<file path="config.mk">
export PLATFORM = asap7
export DESIGN_NAME = proba_sequencer
export DESIGN_NICKNAME = d
export VERILOG_FILES = /design/src/rtl/proba_sequencer.sv
export SDC_FILE = /design/constraint.sdc
export NUM_CORES = 1
export LEC_CHECK = 0
export BUFFER_PORTS_ARGS = -buffer_cell BUFx3_ASAP7_75t_R
export CORE_MARGIN = 0.5
export CORE_UTILIZATION = 40
export CORNER = TC
export DETAILED_ROUTE_END_ITERATION = 16
export SETUP_SLACK_MARGIN = 15.0
export SYNTH_ARGS = -nofsm -noshare
export SYNTH_HDL_FRONTEND = slang
export SYNTH_SLANG_ARGS = --single-unit
export TNS_END_PERCENT = 100
</file>
<file path="constraint.sdc">
# times in ps, capacitances in fF
create_clock -name clk -period 760 [get_ports clk]
set_input_delay 38 -clock clk [delete_from_list [all_inputs] [get_ports clk]]
set_output_delay 38 -clock clk [all_outputs]
set_load 5 [all_outputs]
</file>
<file path="src/rtl/proba_sequencer.sv">
// Run sequencer for the line-follower car: debounced track select, start countdown,
// run supervision (finish, line loss, timeout, operator stop) on a 1 Hz internal tick.
module proba_sequencer #(
  parameter int unsigned SEC_DIV     = 50_000_000,
  parameter int unsigned START_SEC   = 5,
  parameter int unsigned RUN_MAX_SEC = 120,
  parameter int unsigned LOST_CYC    = 1_000_000
) (
  input  logic       clk,
  input  logic       reset,
  input  logic       buton,
  input  logic       finish,
  input  logic       line_lost,
  output logic [1:0] circuit,
  output logic       led1,
  output logic       led2,
  output logic       led3,
  output logic [2:0] countdown,
  output logic       move_en,
  output logic [7:0] run_sec,
  output logic       done,
  output logic       fault
);

  localparam int unsigned PW = (SEC_DIV > 1) ? $clog2(SEC_DIV) : 1;
  localparam int unsigned LW = $clog2(LOST_CYC + 1);

  typedef enum logic [2:0] {
    S_IDLE,
    S_COUNTDOWN,
    S_RUN,
    S_DONE,
    S_FAULT
  } state_t;

  state_t        state;
  logic [2:0]    btn_sync;
  logic [PW-1:0] lockout;
  logic [PW-1:0] presc;
  logic [LW-1:0] lost_cnt;
  logic          finish_q;

  logic          press;
  logic          accept;
  logic          tick;
  logic          lost_hit;
  logic          presc_clr;
  logic [1:0]    circuit_inc;
  logic [7:0]    run_sec_inc;

  function automatic logic [2:0] led_decode(input logic [1:0] c);
    case (c)
      2'd1:    return 3'b100;
      2'd2:    return 3'b010;
      2'd3:    return 3'b001;
      default: return 3'b000;
    endcase
  endfunction

  // btn_sync[1:0] is the synchronizer, btn_sync[2] the previous value for edge detect
  assign press       = btn_sync[1] & ~btn_sync[2];
  assign accept      = press && (lockout == '0);
  assign tick        = (presc == PW'(SEC_DIV - 1));
  assign circuit_inc = circuit + 2'd1;
  assign run_sec_inc = (run_sec == 8'd255) ? run_sec : run_sec + 8'd1;
  assign lost_hit    = line_lost && (lost_cnt == LW'(LOST_CYC - 1));
  assign presc_clr   = ((state == S_IDLE) && accept) ||
                       ((state == S_COUNTDOWN) && (accept || (tick && countdown == 3'd1)));

  always_ff @(posedge clk) begin
    if (reset) btn_sync <= '0;
    else       btn_sync <= {btn_sync[1:0], buton};
  end

  // Lockout loaded so that an edge SEC_DIV cycles after the accepted one is taken again
  always_ff @(posedge clk) begin
    if (reset)               lockout <= '0;
    else if (accept)         lockout <= PW'(SEC_DIV - 1);
    else if (lockout != '0)  lockout <= lockout - PW'(1);
  end

  always_ff @(posedge clk) begin
    if (reset)                  presc <= '0;
    else if (presc_clr || tick) presc <= '0;
    else                        presc <= presc + PW'(1);
  end

  always_ff @(posedge clk) begin
    if (reset)                               lost_cnt <= '0;
    else if (state == S_RUN && line_lost)    lost_cnt <= lost_cnt + LW'(1);
    else                                     lost_cnt <= '0;
  end

  always_ff @(posedge clk) begin
    if (reset) finish_q <= 1'b0;
    else       finish_q <= finish;
  end

  always_ff @(posedge clk) begin
    if (reset) begin
      state              <= S_IDLE;
      circuit            <= 2'd0;
      {led1, led2, led3} <= 3'b000;
      countdown          <= 3'd0;
      move_en            <= 1'b0;
      run_sec            <= 8'd0;
      done               <= 1'b0;
      fault              <= 1'b0;
    end else begin
      case (state)
        S_IDLE: begin
          if (accept) begin
            state              <= S_COUNTDOWN;
            circuit            <= 2'd1;
            {led1, led2, led3} <= led_decode(2'd1);
            countdown          <= 3'(START_SEC);
          end
        end
        S_COUNTDOWN: begin
          if (accept) begin
            circuit            <= circuit_inc;
            {led1, led2, led3} <= led_decode(circuit_inc);
            if (circuit_inc == 2'd0) begin
              state     <= S_IDLE;
              countdown <= 3'd0;
            end else begin
              countdown <= 3'(START_SEC);
            end
          end else if (tick) begin
            if (countdown == 3'd1) begin
              state     <= S_RUN;
              countdown <= 3'd0;
              run_sec   <= 8'd0;
              move_en   <= 1'b1;
            end else begin
              countdown <= countdown - 3'd1;
            end
          end
        end
        S_RUN: begin
          // Operator stop outranks finish, which outranks line loss, then timeout
          if (accept) begin
            state              <= S_IDLE;
            circuit            <= 2'd0;
            {led1, led2, led3} <= 3'b000;
            move_en            <= 1'b0;
            run_sec            <= 8'd0;
          end else begin
            if (tick) run_sec <= run_sec_inc;
            if (finish_q) begin
              state   <= S_DONE;
              move_en <= 1'b0;
              done    <= 1'b1;
            end else if (lost_hit || (tick && run_sec_inc == 8'(RUN_MAX_SEC))) begin
              state   <= S_FAULT;
              move_en <= 1'b0;
              fault   <= 1'b1;
            end
          end
        end
        S_DONE, S_FAULT: begin
          if (accept) begin
            state              <= S_IDLE;
            circuit            <= 2'd0;
            {led1, led2, led3} <= 3'b000;
            run_sec            <= 8'd0;
            done               <= 1'b0;
            fault              <= 1'b0;
          end
        end
        default: state <= S_IDLE;
      endcase
    end
  end

endmodule

</file>
<file path="asap7_excerpts/config.mk">
# Some lines of asap7/config.mk
# The design's config.mk overrides what is set with ?=.
export DONT_USE_CELLS          = *x1p*_ASAP7* *xp*_ASAP7*
export DONT_USE_CELLS          += SDF* ICG*
export MIN_ROUTING_LAYER       ?= M2
export MIN_CLK_ROUTING_LAYER   ?= M4
export MAX_ROUTING_LAYER       ?= M7
</file>
<file path="asap7_excerpts/tech.lef">
# Some lines of asap7/lef/asap7_tech_1x_201209.lef
LAYER M2
  TYPE ROUTING ;
  DIRECTION HORIZONTAL ;
  WIDTH 0.018 ;
  PITCH 0.045 0.036 ;
END M2
LAYER M3
  TYPE ROUTING ;
  DIRECTION VERTICAL ;
  PITCH 0.036 ;
  WIDTH 0.018 ;
END M3
LAYER M4
  TYPE ROUTING ;
  DIRECTION HORIZONTAL ;
  PITCH 0.048 ;
  WIDTH 0.024 ;
END M4
LAYER M5
  TYPE ROUTING ;
  DIRECTION VERTICAL ;
  PITCH 0.048 ;
  WIDTH 0.024 ;
END M5
LAYER M6
  TYPE ROUTING ;
  DIRECTION HORIZONTAL ;
  PITCH 0.064 ;
  WIDTH 0.032 ;
END M6
LAYER M7
  TYPE ROUTING ;
  DIRECTION VERTICAL ;
  PITCH 0.064 ;
  WIDTH 0.032 ;
  TYPE ROUTING ;
  DIRECTION VERTICAL ;
END M7
# Some lines of asap7/lef/asap7sc7p5t_28_R_1x_220121a.lef
SITE asap7sc7p5t
  CLASS CORE ;
  SIZE 0.054 BY 0.270 ;
END asap7sc7p5t
</file>
<file path="asap7_excerpts/setRC.tcl">
# Some lines of asap7/setRC.tcl
# kohm/um and fF/um, for estimates until the routed wires are extracted.
set_layer_rc -layer M2 -resistance 4.62311E-02 -capacitance 1.84542E-01
set_layer_rc -layer M3 -resistance 3.63251E-02 -capacitance 1.53955E-01
set_layer_rc -layer M4 -resistance 2.03083E-02 -capacitance 1.89434E-01
set_layer_rc -layer M5 -resistance 1.93005E-02 -capacitance 1.71593E-01
set_layer_rc -layer M6 -resistance 1.18619E-02 -capacitance 1.76146E-01
set_layer_rc -layer M7 -resistance 1.25311E-02 -capacitance 1.47030E-01
set_wire_rc -signal -resistance 3.23151E-02 -capacitance 1.73323E-01
set_wire_rc -clock -resistance 5.13971E-02 -capacitance 1.44549E-01
</file>
<file path="asap7_excerpts/cells.lib">
/* Excerpt of the cell library that the flow read, with its values unchanged. It holds, for a
   selection of cell families, the type with the most total area after synthesis (run 1). Some cells
   of the worst setup path after layout (run 1) are included. Some of that path's arcs have their
   delay table, with only the index points near the path's slews and loads. All files have the units
   and conditions of the first. Other cells, attributes and tables are omitted. */
/* asap7/lib/NLDM/asap7sc7p5t_OA_RVT_TT_nldm_211120.lib.gz */
library (asap7sc7p5t_OA_RVT_TT_nldm_211120) {
  delay_model : table_lookup;
  capacitive_load_unit (1,ff);
  leakage_power_unit : "1pW";
  time_unit : "1ps";
  voltage_unit : "1V";
  nom_temperature : 25;
  nom_voltage : 0.7;
  operating_conditions (PVT_0P7V_25C) {
    process : 1;
    temperature : 25;
    voltage : 0.7;
  }
  lu_table_template (delay_template_7x7_x1) {
    variable_1 : input_net_transition;
    variable_2 : total_output_net_capacitance;
  }
  cell (OA21x2_ASAP7_75t_R) {
    area : 0.10206;
    pin (Y) {
      direction : output;
      function : "(A1 * B) + (A2 * B)";
      timing () {
        related_pin : "A2";
        timing_sense : positive_unate;
        timing_type : combinational;
        cell_fall (delay_template_7x7_x1) {
          index_1 ("80, 160");
          index_2 ("1.44, 2.88, 5.76");
          values ( \
            "42.9291, 46.6267, 52.5942", \
            "55.0393, 59.0121, 65.3016" \
          );
        }
      }
    }
    pin (A1) {
      direction : input;
      capacitance : 0.554684;
    }
    pin (A2) {
      direction : input;
      capacitance : 0.584891;
    }
    pin (B) {
      direction : input;
      capacitance : 0.572654;
    }
  }
}
/* asap7/lib/NLDM/asap7sc7p5t_SEQ_RVT_TT_nldm_220123.lib */
library (asap7sc7p5t_SEQ_RVT_TT_nldm_220123) {
  lu_table_template (delay_template_7x7) {
    variable_1 : input_net_transition;
    variable_2 : total_output_net_capacitance;
  }
  cell (DFFHQNx1_ASAP7_75t_R) {
    area : 0.2916;
    leakage_power () {
      value : 229.737;
    }
    pin (QN) {
      direction : output;
      function : "IQN";
      timing () {
        related_pin : "CLK";
        timing_sense : non_unate;
        timing_type : rising_edge;
        cell_rise (delay_template_7x7) {
          index_1 ("20, 40");
          index_2 ("2.88, 5.76");
          values ( \
            "64.6866, 77.9935", \
            "70.0953, 83.3979" \
          );
        }
      }
    }
    pin (CLK) {
      direction : input;
      capacitance : 0.474736;
    }
    pin (D) {
      direction : input;
      capacitance : 0.558822;
    }
    ff (IQN,IQNN) {
      clocked_on : "CLK";
      next_state : "!D";
    }
  }
}
/* asap7/lib/NLDM/asap7sc7p5t_SIMPLE_RVT_TT_nldm_211120.lib.gz */
library (asap7sc7p5t_SIMPLE_RVT_TT_nldm_211120) {
  lu_table_template (delay_template_7x7_x1) {
    variable_1 : input_net_transition;
    variable_2 : total_output_net_capacitance;
  }
  cell (AND2x2_ASAP7_75t_R) {
    area : 0.08748;
    pin (Y) {
      direction : output;
      function : "(A * B)";
      timing () {
        related_pin : "A";
        timing_sense : positive_unate;
        timing_type : combinational;
        cell_fall (delay_template_7x7_x1) {
          index_1 ("20, 40");
          index_2 ("5.76, 11.52, 23.04");
          values ( \
            "33.8085, 43.554, 62.4467", \
            "40.5906, 50.3558, 69.2527" \
          );
        }
      }
    }
    pin (A) {
      direction : input;
      capacitance : 0.483326;
    }
    pin (B) {
      direction : input;
      capacitance : 0.526322;
    }
  }
  cell (AND3x1_ASAP7_75t_R) {
    area : 0.08748;
    leakage_power () {
      value : 100.76;
    }
    pin (Y) {
      direction : output;
      function : "(A * B * C)";
    }
    pin (A) {
      direction : input;
      capacitance : 0.589755;
    }
    pin (B) {
      direction : input;
      capacitance : 0.553015;
    }
    pin (C) {
      direction : input;
      capacitance : 0.55229;
    }
  }
  cell (NAND2x1_ASAP7_75t_R) {
    area : 0.08748;
    leakage_power () {
      value : 91.2355;
    }
    pin (Y) {
      direction : output;
      function : "(!A) + (!B)";
      timing () {
        related_pin : "A";
        timing_sense : negative_unate;
        timing_type : combinational;
        cell_fall (delay_template_7x7_x1) {
          index_1 ("40, 80, 160");
          index_2 ("1.44, 2.88");
          values ( \
            "16.3091, 21.5071", \
            "20.5129, 27.1652", \
            "25.0875, 34.4201" \
          );
        }
      }
    }
    pin (A) {
      direction : input;
      capacitance : 0.990183;
    }
    pin (B) {
      direction : input;
      capacitance : 0.990331;
    }
  }
  cell (OR3x1_ASAP7_75t_R) {
    area : 0.08748;
    leakage_power () {
      value : 98.7865;
    }
    pin (Y) {
      direction : output;
      function : "(A) + (B) + (C)";
    }
    pin (A) {
      direction : input;
      capacitance : 0.591509;
    }
    pin (B) {
      direction : input;
      capacitance : 0.553062;
    }
    pin (C) {
      direction : input;
      capacitance : 0.553348;
    }
  }
  cell (OR4x1_ASAP7_75t_R) {
    area : 0.10206;
    pin (Y) {
      direction : output;
      function : "(A) + (B) + (C) + (D)";
      timing () {
        related_pin : "D";
        timing_sense : positive_unate;
        timing_type : combinational;
        cell_fall (delay_template_7x7_x1) {
          index_1 ("20, 40");
          index_2 ("11.52, 23.04");
          values ( \
            "80.98, 118.685", \
            "84.3385, 122.039" \
          );
        }
      }
    }
    pin (A) {
      direction : input;
      capacitance : 0.596175;
    }
    pin (B) {
      direction : input;
      capacitance : 0.551855;
    }
    pin (C) {
      direction : input;
      capacitance : 0.547777;
    }
    pin (D) {
      direction : input;
      capacitance : 0.567232;
    }
  }
  cell (XNOR2x2_ASAP7_75t_R) {
    area : 0.16038;
    leakage_power () {
      value : 236.537;
    }
    pin (Y) {
      direction : output;
      function : "(A * B) + (!A * !B)";
    }
    pin (A) {
      direction : input;
      capacitance : 0.972655;
    }
    pin (B) {
      direction : input;
      capacitance : 0.940348;
    }
  }
}
</file>
* Word-level counts from Yosys, hierarchy flattened
Cells that the tools add are included.
** Word-level totals
- Flip-flop bits (word level) :: 98
- Bits of input ports :: 5
- Output and inout port bits :: 19
- Logic and storage cells :: 143
** Cells by class
- Add/sub/neg operators :: 6
- Equal/unequal tests :: 29
- Muxes and demuxes :: 53
- Bitwise operators :: 3
- Reductions and logical operators :: 36
** Operators by type and width (number)
- 8-bit two-way mux :: 7
- 26-bit two-way mux :: 2
- 3-bit two-way mux :: 14
- 26-bit by 1-bit adder with 26-bit output, second input constant :: 1
- 26-bit equality test, second input constant :: 1
- 26-bit zero test :: 1
- 26-bit nonzero test :: 1
- 26-bit by 1-bit subtractor with 26-bit output, second input constant :: 1
- 8-bit one-hot mux with 3 select lines :: 1
- 20-bit by 1-bit adder with 20-bit output, second input constant :: 1
- 20-bit equality test, second input constant :: 1
- 1-bit two-way mux :: 16
- 2-bit != test, second input constant :: 8
- 3-bit one-hot mux with 4 select lines :: 1
- 6-bit AND reduction :: 2
- 1-bit one-hot mux with 2 select lines :: 5
- 5-bit AND reduction :: 2
- 2-bit nonzero test :: 5
- 3-bit one-hot mux with 3 select lines :: 1
- 8-bit by 1-bit adder with 8-bit output, second input constant :: 1
- 8-bit by 7-bit equality test with 1-bit output, second input constant :: 1
- 8-bit equality test, second input constant :: 1
- 2-bit by 1-bit != test with 1-bit output, second input constant :: 4
- 4-bit AND reduction :: 2
- 25 further kinds :: 47

* Logic depth before layout (Yosys ltp)
Gate-level depths: netlist (run 1).
- Depth in word-level cells :: 9
- Gate-level depth with buffers :: 10
- Gate-level depth less buffers :: 7

* Worst setup path before layout (run 1)
OpenSTA, ideal clock, no wires.
- Path kind :: reg-to-reg
- Start point :: register presc[0]
- End point :: register presc[21]
- Setup time :: 20.3 ps
- Arrival :: 355.4 ps
- Data required time :: 739.7 ps
- Setup slack :: 384.3 ps
- Stages on the path, launching flop included :: 10
- Buffers on the path :: 2
- Period minus slack after synthesis :: 375.7 ps
- Cell sequence :: DFFHQNx1 > OR4x1 > BUFx6f > OR5x1 > BUFx3 > OR3x1 > OR2x2 > OR4x1 > OA21x2 > NOR2x2
** Between the ends
- Cells in the longest elaborated chain, start to end :: 7
- Elaborated cells on any way between the ends :: 8
- Those cells by class :: add/sub: 1; eq/ne: 1; reduce/logical: 6
** Ends and longest elaborated chain
- from (decl) :: RTL line 39 : logic [PW-1:0] presc;
- from (signal assigned) :: RTL line 85 : else presc <= presc + PW'(1);
- branches (longest 7 deep; another with 26-bit by 1-bit adder with 26-bit output)
Parallel ways; which one is timed is not known.
A chain may end at the register's enable or synchronous reset.

* Worst setup path after layout (run 1)
- Start point :: register lockout[20]
- End point :: register presc[13]
** Between the ends
- Cells in the longest elaborated chain, start to end :: 7
- Elaborated cells on any way between the ends :: 8
- Those cells by class :: reduce/logical: 8
** Ends and longest elaborated chain
- from (decl) :: RTL line 38 : logic [PW-1:0] lockout;
- from (signal assigned) :: RTL line 78 : else if (accept) lockout <= PW'(SEC_DIV - 1);
- from (signal assigned) :: RTL line 79 : else if (lockout != '0) lockout <= lockout - PW'(1);
- 26-bit zero test (*) :: RTL line 62 : assign accept = press && (lockout == '0);
- 1-bit logical AND (*) :: RTL line 62
- 1-bit logical OR :: RTL line 68 : ((state == S_COUNTDOWN) && (accept || (tick && countdown == 3'd1)));
- 1-bit logical AND :: RTL line 68
- 1-bit logical OR (*) :: RTL line 67 : assign presc_clr = ((state == S_IDLE) && accept) ||
- 1-bit logical OR (*) :: RTL line 84 : else if (presc_clr || tick) presc <= '0;
- 2-bit OR reduction (no source line) (*)
Mark *: on every way between the ends. The rest lies on a longest branch, timed or not.

* Cells and area after synthesis (run 1), for the excerpt's cell types
** Cells by type
- DFFHQNx1 :: number 98, total area 28.577 µm²
- AND3x1 :: number 74, total area 6.474 µm²
- NAND2x1 :: number 49, total area 4.287 µm²
- AND2x2 :: number 46, total area 4.024 µm²
- XNOR2x2 :: number 20, total area 3.208 µm²
- OR3x1 :: number 28, total area 2.449 µm²
- OA21x2 :: number 20, total area 2.041 µm²
- OR4x1 :: number 11, total area 1.123 µm²
- types not in the excerpt (23) :: number 214, total area 20.704 µm²
- all cells :: number 560, total area 72.885 µm²

* Worst setup path after layout (run 1), arc by arc
With extracted wires. A load is pins plus wire; the timer also models wire resistance, so a delay can differ from the table's value at that load.
** Launch
- Path kind :: reg-to-reg
- Launch clock arrival :: 64.1 ps
** Arcs
- DFFHQNx1 :: pins CLK to QN, edge in and out rise to rise, wire delay to the input 0.0 ps, input slew 25.5 ps, load 2.96 fF, cell delay 66.4 ps, arrival at the output 130.6 ps
- AND4x1 :: pins B to Y, edge in and out rise to rise, wire delay to the input 0.2 ps, input slew 38.2 ps, load 4.85 fF, cell delay 54.5 ps, arrival at the output 185.2 ps
- NAND2x1 :: pins A to Y, edge in and out rise to fall, wire delay to the input 0.7 ps, input slew 51.9 ps, load 2.56 fF, cell delay 21.9 ps, arrival at the output 207.8 ps
- OR4x1 :: pins D to Y, edge in and out fall to fall, wire delay to the input 0.1 ps, input slew 24.9 ps, load 15.90 fF, cell delay 93.7 ps, arrival at the output 301.6 ps
- OA21x2 :: pins A2 to Y, edge in and out fall to fall, wire delay to the input 4.2 ps, input slew 123.4 ps, load 4.25 fF, cell delay 56.1 ps, arrival at the output 361.9 ps
- AND2x2 :: pins A to Y, edge in and out fall to fall, wire delay to the input 0.3 ps, input slew 24.6 ps, load 15.75 fF, cell delay 48.2 ps, arrival at the output 410.4 ps
- OA211x2 :: pins C to Y, edge in and out fall to fall, wire delay to the input 5.9 ps, input slew 66.3 ps, load 0.80 fF, cell delay 57.4 ps, arrival at the output 473.7 ps
** End of the path
- Arrival :: 473.8 ps
- Data required time :: 819.9 ps
- Setup slack :: 346.1 ps

==> reports/qor.csv, run 1 <==
metric;value;unit
die_w;14.5;um
hold_class;in2reg;
maxSlewHeadroom;21.1;%
synth_cell_types;31;
hold_viol;0;
root_buffer;BUFx4;
viasPerCell;7.00;
die_h;14.5;um
drcViolationCount;0;
critPathLaunchType;flop;
period_share;54.5;%
worstSetupPathType;reg2reg;
slew_viol_final;0;
power_density;6410;mW/mm2
p_sw;0.168;mW
cts_tree;done;
sw_frac_of_total;33.6;%
ys_seq_area_share;39.2;%
place_inst;661;
vdd_drop_max;2.59;mV
pin_count;24;
grt.overflow.total;0;
seqPwrFrac;42.0;%
grt_max_degree;37;
ys.flop_type;DFFHQNx1;
crit_fanout;21;
period_minus_slack;414;ps
cts_max_level;3;
syn_inst;560;
async_flop_share;0;%
drt_iter0_drc;137;
power.static_leakage;73.7;nW
port_buffers;23;
insertion_delay;66;ps
end_kind;flop;
die_area;210;um2
layoutNonFillerInstCount;682;
rsz0062_at_grt;no;
fin_skew;4.72;ps
avgSynthCellArea;0.130;um2
syn_nets;565;
outcome;completed;
first_pass_iters;3;
vias;4777;
stdcell_area;78.1;um2
worstMarginPinSlew;252;ps
place_congestion;0.541;
crit_required;820;ps
pwr-share-comb;41.5;%
clkTransAtPathRegs;27;ps
power;0.501;mW
fmax;2420;MHz
initial_utilization;41.0;%
maxCapViolCount;0;
cts_resized;0;
dp_hpwl;863;um
track_usage;7.15;%
rr_startpoint;lockout[20];
grt_pass1_wl;1.98;mm
syn2layout_area_growth;7.16;%
synth.cell_area;72.9;um2
placeableCoreArea;178;um2
setup_viol;0;
cp.arrival;474;ps
wl_per_cell;1.75;um
drt-total-wl;1.19;mm
num_antenna_cells;0;
yosysWarnings;1;
drive_above_1_share;30.0;%
ys_seq_elements;98;
grt_pass1_vias;4381;
placed_area;76.1;um2
layout.nets;584;
ant_nets;0;
cts_sinks;98;
critPathLaunch;lockout[20];
row_count;49;
clkPwrFrac;16.5;%
p_int;0.332;mW
hold_start;reset;
fin_setup_tns;0;ps
clock_path_buffers;2;
cts_made_buffers;9;
## cells in the mapped netlist (8+ instances only)
master | number | area, um2
XNOR2x2 | 20 | 3.21
AND5x1 | 8 | 0.933
AND3x1 | 74 | 6.47
AND2x2 | 46 | 4.02
OR4x1 | 11 | 1.12
NOR2x1 | 21 | 1.84
INVx1 | 38 | 1.66
DFFHQNx1 | 98 | 28.6
OR2x2 | 21 | 1.84
OR3x1 | 28 | 2.45
NAND2x1 | 49 | 4.29
OA211x2 | 13 | 1.52
AO21x1 | 26 | 2.27
BUFx2 | 15 | 1.09
AOI21x1 | 14 | 1.63
AND4x1 | 14 | 1.43
OAI21x1 | 11 | 1.28
OA21x2 | 20 | 2.04
## metal layers
metal / global-route usage, % / up-vias / wire [um]
M1: - / 1978 / -
M3: 13.2 / 157 / 558
M6: 0 / 0 / 0
M2: 18.0 / 2620 / 544
M5: 2.40 / 0 / 25
M7: 0 / - / 0
M4: 1.45 / 22 / 66
## cell type report
class	instances	area, um2
clock buffer	15	1.53
sequential	98	28.6
fill	877	99.8
timing repair buffer	28	2.38
multi-input combinational	404	41.0
clock inverter	1	0.0729
inverter	38	1.66
tap	98	2.86
## registers in the layout, indices dropped and copies added (netlist names)
signal,cells
countdown,3
led3,1
btn_sync,3
finish_q,1
presc,26
led2,1
lockout,26
done,1
state,3
run_sec,8
led1,1
lost_cnt,20
fault,1
move_en,1
circuit,2
## placed cells by master (no fill, tap or decap), types with 5 or more instances in the layout
| cell type | n |
|---|---|
| AND2x2 | 46 |
| AND3x1 | 74 |
| AND4x1 | 14 |
| AND5x1 | 8 |
| AO21x1 | 26 |
| AO31x2 | 5 |
| AOI21x1 | 14 |
| BUFx2 | 7 |
| BUFx3 | 23 |
| BUFx4 | 9 |
| DFFHQNx1 | 98 |
| INVx1 | 38 |
| NAND2x1 | 49 |
| NAND3x1 | 5 |
| NOR2x1 | 21 |
| OA211x2 | 13 |
| OA21x2 | 20 |
| OAI21x1 | 11 |
| OR2x2 | 21 |
| OR3x1 | 28 |
| OR4x1 | 11 |
| XNOR2x2 | 20 |
## cells by family (layout without fill, tap and decap cells)
| family | after synthesis | in the layout | share of synthesized area (%) |
|---|---|---|---|
| simple gates | 284 | 284 | 35.8 |
| flops | 98 | 98 | 39.2 |
| compound gates | 95 | 95 | 14.9 |
| buf+inv | 58 | 82 | 4.50 |
| xor+xnor | 25 | 25 | 5.52 |
## power by group through the flow
stage / logic, mW / registers (mW) / clock network (mW)
floorplan: 0.194 / 0.214 / 0
global placement: 0.206 / 0.217 / 0
detailed placement: 0.206 / 0.217 / 0
CTS: 0.208 / 0.210 / 0.0856
global route: 0.218 / 0.212 / 0.0894
finish: 0.208 / 0.210 / 0.0828
## critical path, stage by stage (launching register included)
cell and delay [ps]:
DFFHQNx1 66, AND4x1 54, NAND2x1 22, OR4x1 94
OA21x2 56, AND2x2 48, OA211x2 57
## through the flow
step	util [%]	worst slack (ps)	hold WS, ps
after floorplan	-	384	44.0
after global placement	42.8	363	49.3
after detailed placement	42.8	357	49.6
after CTS	43.8	351	1.64
after global routing	43.9	337	7.57
final	43.9	346	11.9
## final timing paths
check | end | slack (ps) | cells past startpoint
worst max-delay path | presc[13] | 346 | 6
worst min-delay path | countdown[1] | 12 | 3
worst min register to register | btn_sync[1] | 49 | 1
worst max register to register | presc[13] | 346 | 6
## repair_timing
action                    in CTS  in global routing
hold endpoints to repair      11                  2
hold buffers                   3                  2
setup buffers                  0                  0
Power figures use the tool's default switching activity.
==> inputs of run 2 (changes only) <==
Clock period 760 ps to 350 ps, I/O delays scaled along.
==> run 2 against run 1 <==
Compared with the run above: utilization up 4.5 points; global-route usage up 0.58 points; via count up 7.7%; maximum frequency up 25%; critical path depth up 2; sequential share of layout area down 3.4 points; sequential cell count unchanged; die area unchanged.
==> reports/qor.csv, run 2 (synthesis gave the netlist of run 1 again) <==
metric;value;unit;change
cts_made_buffers;9;;unchanged
stdcell_area;86.1;um2;+10%
cts_sinks;98;;unchanged
max_stage_delay;66;ps;-28 ps
end_kind;flop;;
p_sw;0.399;mW;+140%
worstMarginPinSlew;136;ps;-116 ps
die_area;210;um2;unchanged
clock_path_buffers;2;;unchanged
area.sequential;28.6;um2;unchanged
drive_above_1_share;40.3;%;+10 points
grt_pass1_vias;4795;;+9.4%
grt_pass1_wl;2.15;mm;+8.7%
placeableCoreArea;178;um2;unchanged
hold_viol;0;;unchanged
crit_fanout;6;;-71%
dp_hpwl;952;um;+10%
pin_count;24;;unchanged
top_regs;lockout x26, presc x26, lost_cnt x20;;
cts_max_level;3;;unchanged
drcViolationCount;0;;unchanged
hold_class;in2reg;;
first_pass_iters;4;;+1
power.static_leakage;89.7;nW;+22%
grt.overflow.total;0;;unchanged
path_common_cell;AND3x4;;
layout.nets;657;;+13%
fmax;3010;MHz;+25%
maxCapViolCount;0;;unchanged
crit_path_top_delay_cell;DFFHQNx1;;
seqPwrFrac;35.4;%;-6.6 points
clkPwrFrac;18.3;%;+1.8 points
placed_area;80.9;um2;+6.3%
cp.arrival;387;ps;-87 ps
num_antenna_cells;0;;unchanged
port_buffers;23;;unchanged
track_usage;7.74;%;+0.58 points
worstSetupPathType;reg2reg;;
fin_skew;5.18;ps;+0.461 ps
multi_input_area;42.0;um2;+2.5%
r2r-end;run_sec[0];;
cp_cell_sequence;AND5x1 > AND3x4 > AND3x4 > AO221x1 > OA211x2 > BUFx3 > AND3x1 > OA21x2;;
initial_utilization;41.0;%;unchanged
drt_iter0_drc;95;;-31%
vdd_drop_max;6.21;mV;+140%
pwr-share-comb;46.3;%;+4.8 points
drt-total-wl;1.29;mm;+8.4%
p_int;0.841;mW;+150%
grt_max_degree;26;;-30%
sw_frac_of_total;32.2;%;-1.4 points
rrSetupSlack;18;ps;-328 ps
viasPerCell;6.81;;-2.7%
final_common_cell;DFFHQNx1;;
critPathLaunchType;flop;;
syn2layout_area_growth;18.1;%;
cts_tree;done;;
slew_viol_final;0;;unchanged
whs_endpoint;lockout[8];;
clkTransAtPathRegs;29;ps;+2 ps
layout_common_cells;98 x DFFHQNx1, 91 x BUFx3, 70 x AND3x1;;
place_inst;705;;+6.7%
fillers;905;;+3.2%
power;1.24;mW;+150%
period_minus_slack;332;ps;-81.9 ps
hold_start;reset;;
outcome;completed;;
reg2reg_depth;8;;+2
row_count;49;;unchanged
place_congestion;0.546;;+0.85%
power_density;14400;mW/mm2;+120%
root_buffer;BUFx4;;
rsz0062_at_grt;yes;;
ant_nets;0;;unchanged
maxSlewHeadroom;57.5;%;+36 points
fin_setup_tns;0;ps;unchanged
crit_required;405;ps;-415 ps
wl_per_cell;1.71;um;-2.1%
fin_util;48.4;%;+4.5 points
rr_startpoint;lockout[17];;
insertion_delay;67;ps;about the same
whs_path_depth;5;;+2
period_share;94.9;%;+40 points
die_w;14.5;um;unchanged
die_h;14.5;um;unchanged
layoutNonFillerInstCount;755;;+11%
vias;5144;;+7.7%
setup_viol;0;;unchanged
==> run 2: critical path, delay by kind of cell (launching register included) <==
kind / cells / cell delay, ps
AOI/OAI and AO/OA: 3 / 81
buffers and inverters: 1 / 28
DFF: 1 / 66
and+or+nand+nor: 4 / 143
==> run 2: layer usage <==
metal  global-route usage [%]  vias up  wire, um
M5                       2.32        0        22
M2                       19.0     2816       576
M6                          0        0         0
M7                          0        -         0
M4                       1.76       20        78
M1                          -     2124         -
M3                       14.7      184       617
==> run 2: final cells by class <==
cell class / count / area share (%)
clock buffer: 14 / 2.39
clock inverter: 2 / 0.169
inverter: 38 / 1.93
multi-input combinational: 404 / 48.8
sequential: 98 / 33.2
tap: 98 / 3.32
timing repair buffer: 101 / 10.2
==> run 2: power groups by stage <==
stage / combinational (mW) / clock [mW] / sequential, mW
5_1_grt: 0.600 / 0.241 / 0.442
3_5_place_dp: 0.542 / 0 / 0.458
2_1_floorplan: 0.466 / 0 / 0.466
6_report: 0.574 / 0.227 / 0.439
4_1_cts: 0.550 / 0.232 / 0.441
3_3_place_gp: 0.537 / 0 / 0.457
==> run 2: metrics by stage <==
step / hold slack, ps / worst slack, ps
2_1_floorplan: 23.5 / -21.0
3_3_place_gp: 40.1 / 11.2
3_5_place_dp: 39.9 / 9.56
4_1_cts: 4.86 / 15.0
5_1_grt: 4.07 / 10.3
6_report: 7.14 / 17.9
==> run 2: what timing repair did <==
item                                    CTS  global route
setup buffers                             4            21
resized for setup                         3             1
endpoints found under the hold margin    13             0
pin swaps                                 4             9
hold buffers                              9             0
endpoints found under the setup margin   13            17
==> run 2: how the worst max path moves through the flow <==
stage	startpoint	end	depth (start not counted)
after floorplan	presc[0]	presc[21]	9
after global placement	presc[2]	presc[21]	7
after detailed placement	lost_cnt[4]	lost_cnt[13]	8
after CTS	presc[0]	presc[20]	8
after global routing	lockout[17]	state[1]	7
final	lockout[17]	run_sec[0]	8
==> inputs of run 3 (changes only) <==
Settings changed: CORE_MARGIN 0.5 to 0.75.
Clock period 350 ps to 380 ps, I/O delays scaled along.
==> run 3 against run 2 <==
Compared with the run above: wire length down 4.0%; clock skew shrank 0.45 ps; maximum frequency is 7.6% lower; non-clock buffer count down 46; total power fell by 14%; utilization is 2.9 points lower.
==> reports/qor.csv, run 3 (synthesis gave the netlist of run 1 again) <==
metric;value;unit;change
placed_area;78.0;um2;-3.7%
cp.depth;7;;-1
crit_path_top_delay_cell;AND5x1;;
die_area;225;um2;+7.0%
crit_fanout;8;;+2
port_buffers;23;;unchanged
max_stage_delay;68;ps;+2 ps
initial_utilization;41.0;%;unchanged
crit_family;simple AND/OR/NAND/NOR gates;;
pin_count;24;;unchanged
stdcell_area;80.9;um2;-6.0%
fin_setup_tns;0;ps;unchanged
cts_tree;done;;
vias;4889;;-5.0%
vdd_drop_max;6.34;mV;+2.1%
cts_sinks;98;;unchanged
layout_common_cells;98 x DFFHQNx1, 74 x AND3x1, 49 x NAND2x1;;
dpl_worst_slack;19.4;ps;+9.88 ps
row_count;49;;unchanged
ant_nets;0;;unchanged
worst-path-buf-inv;0;;-1
p_int;0.717;mW;-15%
period_share;94.6;%;-0.31 points
grt_max_degree;32;;+23%
fillers;876;;-3.2%
insertion_delay;66;ps;about the same
viasPerCell;6.90;;+1.2%
placeableCoreArea;178;um2;unchanged
dp_hpwl;910;um;-4.4%
cts_max_level;3;;unchanged
grt_pass1_wl;2.09;mm;-2.7%
worstSetupPathType;reg2reg;;
drt_iter0_drc;130;;+37%
slew_viol_final;0;;unchanged
hold_viol;0;;unchanged
cp.arrival;414;ps;+27 ps
drive_above_1_share;33.4;%;-6.9 points
rsz0062_at_grt;yes;;
top_regs;lockout x26, presc x26, lost_cnt x20;;
period_minus_slack;359;ps;+27.3 ps
die_w;15.0;um;+3.4%
pwr-share-comb;42.2;%;-4.1 points
clock_path_buffers;2;;unchanged
fin_util;45.5;%;-2.9 points
place_congestion;0.547;;+0.22%
fin_ws;20.7;ps;+2.71 ps
worstMarginPinSlew;137;ps;+1.05 ps
setup_viol;0;;unchanged
first_pass_iters;4;;unchanged
hold_slack;8.53;ps;+1.40 ps
power_density;13100;mW/mm2;-8.8%
track_usage;7.00;%;-0.74 points
area.sequential;28.6;um2;unchanged
clkPwrFrac;18.8;%;+0.5 points
multi_input_area;41.1;um2;-2.3%
die_h;15.0;um;+3.4%
whs_path_depth;5;;unchanged
hold_class;in2reg;;
reg2reg_depth;7;;-1
syn2layout_area_growth;11.0;%;
seqPwrFrac;39.0;%;+3.6 points
end_kind;flop;;
num_antenna_cells;0;;unchanged
layout.nets;611;;-7.0%
maxCapViolCount;0;;unchanged
final_common_cell;DFFHQNx1;;
crit_required;434;ps;+30 ps
wl_per_cell;1.75;um;+2.2%
grt_pass1_vias;4554;;-5.0%
clkTransAtPathRegs;29;ps;about the same
fin_skew;4.73;ps;-0.454 ps
fmax;2780;MHz;-7.6%
grt.overflow.total;0;;unchanged
critPathLaunchType;flop;;
power.static_leakage;79.3;nW;-12%
root_buffer;BUFx4;;
outcome;completed;;
drt-total-wl;1.24;mm;-4.0%
p_sw;0.346;mW;-13%
drcViolationCount;0;;unchanged
sw_frac_of_total;32.6;%;+0.39 points
maxSlewHeadroom;57.2;%;-0.33 points
path_common_cell;OA211x2;;
cts_made_buffers;9;;unchanged
cp_cell_sequence;AND4x2 > AND3x1 > AND5x1 > OA211x2 > AO21x1 > AO221x1 > OA211x2;;
## run 3: cell count changes in the layout (fill, tap and decap cells not counted), moves of 2 or more
cell / before / now
NAND2x2: 7 / 0
AND4x2: 4 / 1
AND3x4: 4 / 0
AND4x1: 10 / 13
BUFx3: 91 / 46
BUFx10: 0 / 2
AND3x1: 70 / 74
NAND2x1: 42 / 49
## run 3: area by class of cell
cell class | count | share of cell area, %
tap | 98 | 3.53
timing repair buffer | 55 | 5.78
multi-input combinational | 404 | 50.7
clock buffer | 14 | 2.41
inverter | 38 | 2.05
clock inverter | 2 | 0.180
sequential | 98 | 35.3
## run 3: worst min-delay path: stages
cell   delay (ps)
BUFx2          13
BUFx2          16
BUFx3          20
OR3x1          17
INVx1           7
## run 3: path summary, 6_finish.rpt
check / start / end / slack [ps]
setup / recovery: lockout[20] / state[1] / 21
hold / removal: reset / lockout[8] / 9
setup reg to reg: lockout[20] / state[1] / 21
hold reg to reg: btn_sync[0] / btn_sync[1] / 49
## run 3: routing by layer
metal  GRT usage (%)  part of all wire, %  up-vias  routed length (um)
M7                 0                    0        -                   0
M6                 0                    0        0                   0
M5              1.50                  1.3        0                  16
M4              2.40                  6.4       15                  79
M3              13.3                   48      165                 601
M2              16.9                   44     2678                 545
M1                 -                    -     2031                   -
## run 3: power by group through the flow
stage | clock [mW] | sequential [mW] | combinational (mW)
after floorplan | 0 | 0.428 | 0.388
after global placement | 0 | 0.429 | 0.435
after detailed placement | 0 | 0.429 | 0.439
after CTS | 0.205 | 0.415 | 0.442
after global routing | 0.215 | 0.418 | 0.468
final | 0.200 | 0.415 | 0.449
## run 3: timing repair
action / CTS / global route
setup buffers: 0 / 2
hold endpoints to repair: 13 / 0
gates resized for setup: 0 / 2
setup endpoints to repair: 0 / 12
hold buffers: 9 / 0
## run 3: per-stage QoR
stage / instances / total power, mW
after floorplan: 560 / 0.816
after global placement: 682 / 0.864
after detailed placement: 682 / 0.868
after CTS: 707 / 1.06
after global routing: 709 / 1.10
final: 709 / 1.06
